### src/rtl/state_seq.sv
// Multicycle instruction control sequencer: IF/ID/EXE/MEM/WB walk per opcode,
// with stop/resume halt, illegal-opcode pulse and retired/active cycle counters.
//
// state | meaning
// IF    | fetch; always advances to ID
// ID    | decode live opcode, latch op_q; parks here while halted on stop
// aEXE  | ALU execute (R_type/ori/addi/slt)
// bEXE  | branch compare (beq/bne), retires from here
// cEXE  | address calculation (lw/sw)
// MEM   | memory access; sw retires, lw continues to cWB
// aWB   | ALU result writeback
// cWB   | load writeback
module state_seq (
  input  logic        clk,
  input  logic        rst_n,
  input  logic        en,
  input  logic [5:0]  opcode,
  input  logic        resume,
  output logic [2:0]  state,
  output logic [5:0]  op_q,
  output logic        halted,
  output logic        illegal,
  output logic        instr_done,
  output logic [15:0] instr_cnt,
  output logic [15:0] cyc_cnt
);

  typedef enum logic [2:0] {
    ST_IF   = 3'b000,
    ST_ID   = 3'b001,
    ST_AEXE = 3'b110,
    ST_BEXE = 3'b101,
    ST_CEXE = 3'b010,
    ST_MEM  = 3'b011,
    ST_AWB  = 3'b111,
    ST_CWB  = 3'b100
  } state_t;

  localparam logic [5:0] OP_RTYPE = 6'b100000;
  localparam logic [5:0] OP_ORI   = 6'b010010;
  localparam logic [5:0] OP_ADDI  = 6'b000010;
  localparam logic [5:0] OP_SLT   = 6'b100110;
  localparam logic [5:0] OP_SW    = 6'b110000;
  localparam logic [5:0] OP_LW    = 6'b110001;
  localparam logic [5:0] OP_BEQ   = 6'b110100;
  localparam logic [5:0] OP_BNE   = 6'b110101;
  localparam logic [5:0] OP_JUMP  = 6'b111000;
  localparam logic [5:0] OP_STOP  = 6'b111111;

  state_t      state_q, state_nxt;
  logic        halted_q, ill_q, done_q;
  logic        load_op, set_halt, clr_halt, ill_nxt, retire;

  always_comb begin
    state_nxt = state_q;
    load_op   = 1'b0;
    set_halt  = 1'b0;
    clr_halt  = 1'b0;
    ill_nxt   = 1'b0;
    case (state_q)
      ST_IF:   state_nxt = ST_ID;
      ST_ID: begin
        if (halted_q) begin
          if (resume) begin
            state_nxt = ST_IF;
            clr_halt  = 1'b1;
          end
        end else begin
          load_op = 1'b1;
          case (opcode)
            OP_RTYPE, OP_ORI, OP_ADDI, OP_SLT: state_nxt = ST_AEXE;
            OP_BEQ, OP_BNE:                    state_nxt = ST_BEXE;
            OP_LW, OP_SW:                      state_nxt = ST_CEXE;
            OP_JUMP:                           state_nxt = ST_IF;
            OP_STOP:                           set_halt  = 1'b1;
            default: begin
              state_nxt = ST_IF;
              ill_nxt   = 1'b1;
            end
          endcase
        end
      end
      ST_AEXE: state_nxt = ST_AWB;
      ST_AWB:  state_nxt = ST_IF;
      ST_BEXE: state_nxt = ST_IF;
      ST_CEXE: state_nxt = ST_MEM;
      // past ID only the latched opcode steers the walk
      ST_MEM:  state_nxt = (op_q == OP_LW) ? ST_CWB : ST_IF;
      ST_CWB:  state_nxt = ST_IF;
    endcase
  end

  // IF always leaves for ID, so any entry into IF retires an instruction
  assign retire = (state_nxt == ST_IF);

  always_ff @(posedge clk) begin
    if (!rst_n) begin
      state_q   <= ST_IF;
      op_q      <= 6'b000000;
      halted_q  <= 1'b0;
      ill_q     <= 1'b0;
      done_q    <= 1'b0;
      instr_cnt <= 16'h0000;
      cyc_cnt   <= 16'h0000;
    end else if (en) begin
      state_q  <= state_nxt;
      if (load_op) op_q <= opcode;
      halted_q <= (halted_q | set_halt) & ~clr_halt;
      ill_q    <= ill_nxt;
      done_q   <= retire;
      if (retire)    instr_cnt <= instr_cnt + 16'd1;
      if (!halted_q) cyc_cnt   <= cyc_cnt + 16'd1;
    end else begin
      ill_q  <= 1'b0;
      done_q <= 1'b0;
    end
  end

  // pulses are masked during a stall so they never read as stretched
  assign state      = state_q;
  assign halted     = halted_q;
  assign illegal    = ill_q & en;
  assign instr_done = done_q & en;

endmodule

### config.mk
export PLATFORM = asap7
export DESIGN_NAME = state_seq
export DESIGN_NICKNAME = d
export VERILOG_FILES = /design/src/rtl/state_seq.sv
export SDC_FILE = /design/constraint.sdc
export NUM_CORES = 1
export LEC_CHECK = 0
export BUFFER_PORTS_ARGS = -buffer_cell BUFx2_ASAP7_75t_R
export CORE_AREA = 1 1 9.7 9.1
export CORNER = BC
export CTS_BUF_LIST = BUFx4_ASAP7_75t_R BUFx8_ASAP7_75t_R BUFx16f_ASAP7_75t_R
export DETAILED_ROUTE_END_ITERATION = 6
export DIE_AREA = 0 0 10.7 10.1
export GPL_ROUTABILITY_DRIVEN = 0
export PLACE_DENSITY = 0.8
export SYNTH_ARGS = -nofsm -noshare
export SYNTH_HDL_FRONTEND = slang
export SYNTH_SLANG_ARGS = --single-unit
### constraint.sdc
# times in ps, capacitances in fF
create_clock -name clk -period 240 [get_ports clk]
set_input_delay 12 -clock clk [delete_from_list [all_inputs] [get_ports clk]]
set_output_delay 12 -clock clk [all_outputs]
set_load 2 [all_outputs]
==> reports/metrics.csv, run 1 <==
stage,metric,value,unit
status,status,completed,
grt,grtUsagem2,18.6,%
timing,fin_tns_setup,0,ps
critical_path,path_class,flip-flop to flip-flop,
floorplanning,die_area,108,um2
grt,grtUsagem4,3.20,%
clock_network,cts_resized,0,
route,vias_per_cell,6.79,
grt,grt_first_pass_wirelength,1190,um
clock_network,htree_levels,2,
critical_path,slowest_stage,DFFHQNx1,
timing,timing.final.ws_setup,14.7,ps
timing,timing.final.crit_share,93.9,%
timing,holdWs,3.57,ps
logic_synthesis,ys.flop_type,DFFHQNx1,
clock_network,cts_sinks,44,
placed_design,io_buffers,53,
logic_synthesis,netlist_area,37.0,um2
pwr,power.density,12700,nW/um2
pwr,vdd_drop_max,0.00376,V
critical_path,cp.buffers_inverters,0,
pwr,total_power,553,uW
logic_synthesis,synth-seq-cells,44,
critical_path,crit_chain,OR4x1 -> OR4x2 -> OR2x6 -> OR5x1 -> OR4x1 -> OA211x2,
logic_synthesis,syn_inst,305,
route,dr_total_vias,2891,
hold_path,whs_path_depth,3,
critical_path,cp-start-kind,flip-flop,
cells_and_area,layout.nets,377,
critical_path,max_stage_delay,48,ps
floorplanning,die_y,10.1,um
route,wl_per_cell,1.68,um
placed_design,hpwl,525,um
clock_network,numCtsBuffers,5,
timing,maxSlewViolCount,0,
hold_path,min_path_type,input port to flip-flop,
critical_path,reg2reg_depth,6,
timing,hold_violations,0,
timing,rsz0062_at_grt,no,
grt,grt.total_usage,8.15,%
run,drv_cap,0,
cells_and_area,antennaDiodeCount,0,
grt,grt_pass1_vias,2764,
critical_path,worstPathArrival,267,ps
grt,gr-usage-m3,16.0,%
clock_network,cts_tree,built,
critical_path,path_max_fanout,5,
logic_synthesis,yosysUniqueCellTypes,31,
timing,period_minus_slack,225,ps
floorplanning,core_area,67.7,um2
critical_path,path_delay_family,simple AND/OR/NAND/NOR gates,
timing,slew_headroom,67.9,%
critical_path,critical_path_required,282,ps
cells_and_area,fillers,380,
critical_path,crit_cells,6,
timing,fmax,4440,MHz
floorplanning,start_util,54.7,%
timing,skew,2.37,ps
logic_synthesis,async_flop_share,0,%
route,first_iter_violations,56,
grt,grt_max_degree,40,
logic_synthesis,avgSynthCellArea,0.121,um2
logic_synthesis,yosysWarningCount,1,
floorplanning,rows,29,
floorplanning,die_w,10.7,um
pwr,p_leak,0.0286,uW
critical_path,crit_top_cell,OR4x1,
timing,worst_pin_slew,103,ps
critical_path,end_kind,flip-flop,
clock_network,cts_root_buffer,BUFx4,
route,drt-total-wl,714,um
cells_and_area,layout-drive-gt1-share,40.5,%
grt,grt.overflow.total,0,
logic_synthesis,syn_nets,315,
clock_network,path_clk_slew,19,ps
clock_network,insertion_delay,42,ps
timing,finalSetupViolCount,0,
clock_network,clockBufferDepth,2,
cells_and_area,area_delta_synth_final,17.9,%
logic_synthesis,yosysSeqAreaShare,34.7,%
route,antenna_left,0,
route,drc,0,
route,drtPass1Iterations,4,
floorplanning,io_pins,54,
grt,busiest_layer,M2,
placed_design,dp_slack,9.39,ps
per-layer routing:
| metal | wire length, um | share of wire, % |
|---|---|---|
| M3 | 337 | 47 |
| M6 | 0 | 0 |
| M7 | 0 | 0 |
| M5 | 19 | 2.7 |
| M4 | 72 | 10 |
| M2 | 285 | 40 |
cell type report:
| cell class | instances | area [um2] | share of cell area [%] |
|---|---|---|---|
| clock buffer | 7 | 0.860 | 1.97 |
| clock inverter | 1 | 0.0729 | 0.167 |
| inverter | 54 | 2.38 | 5.45 |
| multi-input combinational | 192 | 20.5 | 47.1 |
| sequential | 44 | 12.8 | 29.4 |
| tap | 58 | 1.69 | 3.88 |
| timing repair buffer | 70 | 5.23 | 12.0 |
synth_stat cells, drive strengths merged, types with 2 or more instances:
library cell / instances / area share, %
NAND2: 22 / 5.2
NOR2: 10 / 2.4
AND2: 20 / 4.7
OR3: 13 / 3.4
DFFHQN: 44 / 35
OR4: 16 / 4.6
AO21: 16 / 3.8
XNOR2: 3 / 1.3
AND3: 23 / 5.4
OA211: 11 / 3.5
OR2: 10 / 2.6
AO31: 7 / 4.4
OR5: 9 / 2.8
BUF: 15 / 3.4
OA21: 5 / 1.4
OA31: 2 / 1.2
AO211: 2 / 1.3
AND5: 9 / 2.8
AND4: 8 / 2.2
INV: 54 / 6.4
layout by cell type (no fill, tap or decap), types with 5 or more instances in the layout:
| cell | count |
|---|---|
| OA211x2 | 11 |
| OR5x1 | 9 |
| AND2x2 | 20 |
| AND5x1 | 9 |
| OR4x1 | 11 |
| BUFx4 | 5 |
| AO21x1 | 16 |
| NOR2x1 | 10 |
| AO31x2 | 7 |
| OA21x2 | 5 |
| DFFHQNx1 | 44 |
| NAND2x1 | 22 |
| OR2x2 | 9 |
| AND3x1 | 23 |
| OR4x2 | 5 |
| BUFx3 | 9 |
| BUFx2 | 61 |
| AND4x1 | 8 |
| INVx1 | 53 |
| OR3x1 | 10 |
registers in the layout (all words and copies together) (netlist names):
register and flops:
cyc_cnt 16, ill_q 1, state 3, op_q 6
halted 1, instr_cnt 16, done_q 1
cells by family (layout without fill, tap and decap cells):
group / count (synthesis) / count (layout) / share of synthesized area, %
AOI/OAI and AO/OA: 47 / 47 / 17.1
xor gates and xnor gates: 4 / 4 / 1.74
buffers and inverters: 69 / 132 / 9.78
DFF: 44 / 44 / 34.7
and+or+nand+nor: 141 / 141 / 36.7
worst min-delay path: cells and delay by family:
| kind | cells | cell delay (ps) |
|---|---|---|
| buf+inv | 2 | 25 |
| compound gates | 1 | 22 |
report_power, final:
part	total, uW	switching, uW	internal (uW)
sequential	288	4.47	284
clock	180	90.8	89.6
combinational	84.1	47.8	36.3
total	553	143	410
per-stage QoR:
stage / util, % / cells / instance area, um2
2_1_floorplan: - / 305 / 37.0
3_3_place_gp: 62.2 / 410 / 42.1
3_5_place_dp: 62.2 / 410 / 42.1
4_1_cts: 64.4 / 426 / 43.6
5_1_grt: 64.4 / 426 / 43.6
6_report: 64.4 / 426 / 43.6
path summary, 6_finish.rpt:
| kind | endpoint | start | slack [ps] |
|---|---|---|---|
| max reg2reg | instr_cnt[14] | instr_cnt[8] | 15 |
| max | instr_cnt[14] | instr_cnt[8] | 15 |
| min reg2reg | instr_cnt[4] | instr_cnt[4] | 44 |
| min | op_q[5] | opcode[5] | 4 |
what timing repair did:
item | in CTS | in global routing
endpoints found under the hold margin | 10 | 0
hold buffers | 8 | 0
setup buffers | 0 | 0
(Power assumes the default switching activity.)
==> run 2, diff against run 1 <==
==> config.mk (replaced) <==
export PLATFORM = asap7
export DESIGN_NAME = state_seq
export DESIGN_NICKNAME = d
export VERILOG_FILES = /design/src/rtl/state_seq.sv
export SDC_FILE = /design/constraint.sdc
export NUM_CORES = 1
export LEC_CHECK = 0
export ABC_AREA = 1
export BUFFER_PORTS_ARGS = -buffer_cell BUFx2_ASAP7_75t_R
export CORE_AREA = 1.2 1.2 10.1 9.4
export CORNER = BC
export CTS_BUF_LIST = BUFx4_ASAP7_75t_R BUFx8_ASAP7_75t_R BUFx16f_ASAP7_75t_R
export DETAILED_ROUTE_END_ITERATION = 6
export DIE_AREA = 0 0 11.3 10.6
export GPL_ROUTABILITY_DRIVEN = 0
export PLACE_DENSITY = 0.81
export SYNTH_ARGS = -nofsm -noshare
export SYNTH_HDL_FRONTEND = slang
export SYNTH_SLANG_ARGS = --single-unit
==> run 2 against run 1 <==
Net effect:
- die area rose by 11%
- global-route usage fell by 0.76 points
- cell area rose by 5.9%
- worst hold slack got worse by 2.4 ps
- fmax rose by 1.6%
- setup slack improved by 3.5 ps
- flip-flop and latch count did not move
- via count fell by 5.7%
- critical path depth rose by 3
- critical path type unchanged
- largest cell class unchanged
==> reports/metrics.csv, run 2 <==
stage,metric,value,unit,change
hold_path,min_path_type,input port to flip-flop,,unchanged
route,drc,0,,unchanged
floorplanning,rows,29,,unchanged
floorplanning,die_area,120,um2,was 108 um2
floorplanning,start_util,56.7,%,was 54.7%
placed_design,hpwl,526,um,was 525 um
pwr,p_sw,158,uW,was 143 uW
critical_path,end_kind,flip-flop,,unchanged
cells_and_area,area_delta_synth_final,17.3,%,was 17.9%
logic_synthesis,yosysMostFrequentCell,INVx1,,unchanged
grt,grt_first_pass_wirelength,1170,um,was 1190 um
timing,timing.final.crit_share,92.4,%,was 93.9%
grt,grt.overflow.total,0,,unchanged
critical_path,worstPathArrival,256,ps,was 267 ps
clock_network,insertion_delay,42,ps,about the same
clock_network,numCtsBuffers,5,,unchanged
route,dr_total_vias,2726,,was 2891
clock_network,clockBufferDepth,2,,unchanged
logic_synthesis,yosysUniqueCellTypes,28,,was 31
clock_network,path_clk_slew,19,ps,about the same
logic_synthesis,syn_nets,329,,was 315
status,status,completed,,unchanged
cells_and_area,fillers,386,,was 380
logic_synthesis,ys.flop_type,DFFHQNx1,,unchanged
pwr,total_power,565,uW,was 553 uW
pwr,vdd_drop_max,0.00413,V,was 0.00376 V
run,drv_cap,0,,unchanged
cells_and_area,final_common_cell,BUFx2,,unchanged
logic_synthesis,synth-seq-cells,44,,unchanged
timing,slew_headroom,71.4,%,was 67.9%
logic_synthesis,yosysWarningCount,1,,unchanged
cells_and_area,layout.nets,397,,was 377
cells_and_area,layout-drive-gt1-share,38.0,%,was 40.5%
grt,grt_max_degree,25,,was 40
route,drtPass1Iterations,2,,was 4
timing,worst_pin_slew,91.6,ps,was 103 ps
cells_and_area,antennaDiodeCount,0,,unchanged
critical_path,path_class,flip-flop to flip-flop,,unchanged
route,drt-m2-wl,268,um,was 285 um
timing,maxSlewViolCount,0,,unchanged
critical_path,critical_path_required,274,ps,was 282 ps
cells_and_area,final_util,66.6,%,was 64.4%
logic_synthesis,yosysSeqAreaShare,32.6,%,was 34.7%
timing,hold_violations,0,,unchanged
grt,grt_pass1_vias,2667,,was 2764
critical_path,path_delay_family,simple AND/OR/NAND/NOR gates,,unchanged
cells_and_area,layout_common_cells,"61 x BUFx2, 54 x INVx1, 44 x DFFHQNx1",,"was 61 x BUFx2, 53 x INVx1, 44 x DFFHQNx1"
clock_network,cts_root_buffer,BUFx4,,unchanged
route,route.m3.wl,312,um,was 337 um
pwr,p_leak,0.0294,uW,was 0.0286 uW
grt,grt.total_usage,7.38,%,was 8.15%
logic_synthesis,yosys.area.top_type_share,32.6,%,was 34.7%
floorplanning,die_y,10.6,um,was 10.1 um
cells_and_area,biggestRegsByFlops,"cyc_cnt x16, instr_cnt x16, op_q x6",,unchanged
pwr,pwr-share-seq,51.0,%,was 52.1%
critical_path,path_max_fanout,4,,was 5
logic_synthesis,netlist_area,39.3,um2,was 37.0 um2
pwr,power.density,12200,nW/um2,was 12700 nW/um2
route,drt-total-wl,671,um,was 714 um
critical_path,max_stage_delay,47,ps,was 48 ps
route,wl_m4,64,um,was 72 um
floorplanning,core_area,69.3,um2,was 67.7 um2
route,wl_per_cell,1.51,um,was 1.68 um
route,first_iter_violations,12,,was 56
pwr,sw_frac_of_total,27.9,%,was 25.9%
critical_path,cp.buffers_inverters,0,,unchanged
timing,finalSetupViolCount,0,,unchanged
clock_network,cts_tree,built,,unchanged
logic_synthesis,syn_inst,319,,was 305
critical_path,slowest_stage,DFFHQNx1,,unchanged
timing,rsz0062_at_grt,no,,unchanged
route,vias_per_cell,6.13,,was 6.79
placed_design,io_buffers,53,,unchanged
pwr,clkPwrFrac,32.0,%,was 32.6%
logic_synthesis,synth_top_cells_by_count,"54 x INVx1, 44 x DFFHQNx1, 31 x NOR2x1, 28 x NAND2x1, 23 x AOI21x1",,"was 53 x INVx1, 44 x DFFHQNx1, 23 x AND3x1, 22 x NAND2x1, 20 x AND2x2"
floorplanning,io_pins,54,,unchanged
logic_synthesis,async_flop_share,0,%,unchanged
clock_network,htree_levels,2,,unchanged
timing,period_minus_slack,222,ps,was 225 ps
floorplanning,die_w,11.3,um,was 10.7 um
timing,fin_tns_setup,0,ps,unchanged
clock_network,cts_sinks,44,,unchanged
critical_path,crit_chain,NOR2x1 -> NAND3x1 -> NOR3x1 -> NAND2x1 -> NOR2x1 -> NAND2x1 -> XOR2x2 -> NAND2x1 -> AOI21x1,,was OR4x1 -> OR4x2 -> OR2x6 -> OR5x1 -> OR4x1 -> OA211x2
route,antenna_left,0,,unchanged
critical_path,crit_top_cell,NAND2x1,,was OR4x1
logic_synthesis,avgSynthCellArea,0.123,um2,was 0.121 um2
logic_synthesis,synth.area.top_cells,"DFFHQNx1 33%, NOR2x1 6.9%, AOI21x1 6.8%, NAND2x1 6.2%, OAI21x1 6.2%",,"was DFFHQNx1 35%, INVx1 6.3%, AND3x1 5.4%, NAND2x1 5.2%, AND2x2 4.7%"
logic_synthesis,synth_top_area_cell,DFFHQNx1,,unchanged
pwr,intPower,407,uW,was 410 uW
critical_path,cp-start-kind,flip-flop,,unchanged
timing,fmax,4510,MHz,was 4440 MHz
timing,skew,2.50,ps,was 2.37 ps
pwr,pwr-share-comb,17.0,%,was 15.2%
## run 2: changes by cell type after synthesis, moves of 9 or more
| cell | previous run | this run |
|---|---|---|
| XOR2x2 | 1 | 14 |
| OR2x2 | 9 | 0 |
| AND3x1 | 23 | 13 |
| NAND2x2 | 0 | 12 |
| AOI21x1 | 1 | 23 |
| OA21x2 | 5 | 22 |
| OR3x1 | 10 | 1 |
| OA211x2 | 11 | 0 |
| OAI21x1 | 1 | 21 |
| AND2x2 | 20 | 5 |
| OR4x1 | 11 | 1 |
| NOR2x1 | 10 | 31 |
## run 2: power by group through the flow
| stage | sequential (uW) | clock, uW | combinational, uW |
|---|---|---|---|
| 6_report | 288 | 181 | 96.1 |
| 5_1_grt | 288 | 190 | 100 |
| 4_1_cts | 289 | 182 | 96.3 |
| 3_5_place_dp | 299 | 0 | 93.3 |
| 3_3_place_gp | 299 | 0 | 92.9 |
| 2_1_floorplan | 299 | 0 | 73.6 |
## run 2: final cells by class
cell class,count,area (um2),share of cell area (%)
Timing Repair Buffer,70,5.23,11.3
Tap cell,58,1.69,3.66
Clock buffer,6,0.831,1.80
Inverter,62,2.83,6.13
Clock inverter,1,0.0583,0.126
Multi-Input combinational cell,204,22.7,49.1
Sequential cell,44,12.8,27.8
## run 2: worst paths after layout
path                 from       endpoint  slack (ps)  depth (start not counted)
max reg2reg  instr_cnt[1]  instr_cnt[15]          18                          9
max          instr_cnt[1]  instr_cnt[15]          18                          9
min reg2reg    cyc_cnt[1]     cyc_cnt[1]          44                          2
min             opcode[3]        op_q[3]           1                          3
## run 2: repair_timing
item / in CTS / in global routing
hold buffers: 8 / 0
setup buffers: 0 / 0
resized for setup: 0 / 0
endpoints found under the hold margin: 8 / 0
## run 2: worst register-to-register path, delay by kind of cell (launching register included)
kind	cells	stage delay (ps)
flops	1	47
xor+xnor	1	26
simple gates	7	132
compound gates	1	10
## run 2: cell families after synthesis
family | synth area share [%]
buf+inv | 9.71
simple gates | 31.0
flops | 32.6
compound gates | 21.0
xor+xnor | 5.71
## run 2: through the flow
| step | area (um2) | std cells | hold WS (ps) | worst slack (ps) |
|---|---|---|---|---|
| floorplan | 39.3 | 319 | 17.6 | 14.2 |
| CTS | 46.2 | 445 | 0.603 | 19.2 |
| detailed placement | 44.7 | 430 | 34.9 | 18.8 |
| global route | 46.2 | 445 | 0.140 | 7.48 |
| finish | 46.2 | 445 | 1.18 | 18.2 |
| global placement | 44.7 | 430 | 34.5 | 22.0 |
## run 2: per-layer routing
metal | track usage (%) | vias up | part of all wire [%]
M6 | 0 | 0 | 0
M7 | 0 | - | 0
M1 | - | 1137 | -
M3 | 14.3 | 133 | 46
M2 | 16.7 | 1420 | 40
M5 | 1.97 | 0 | 3.7
M4 | 3.00 | 36 | 9.5
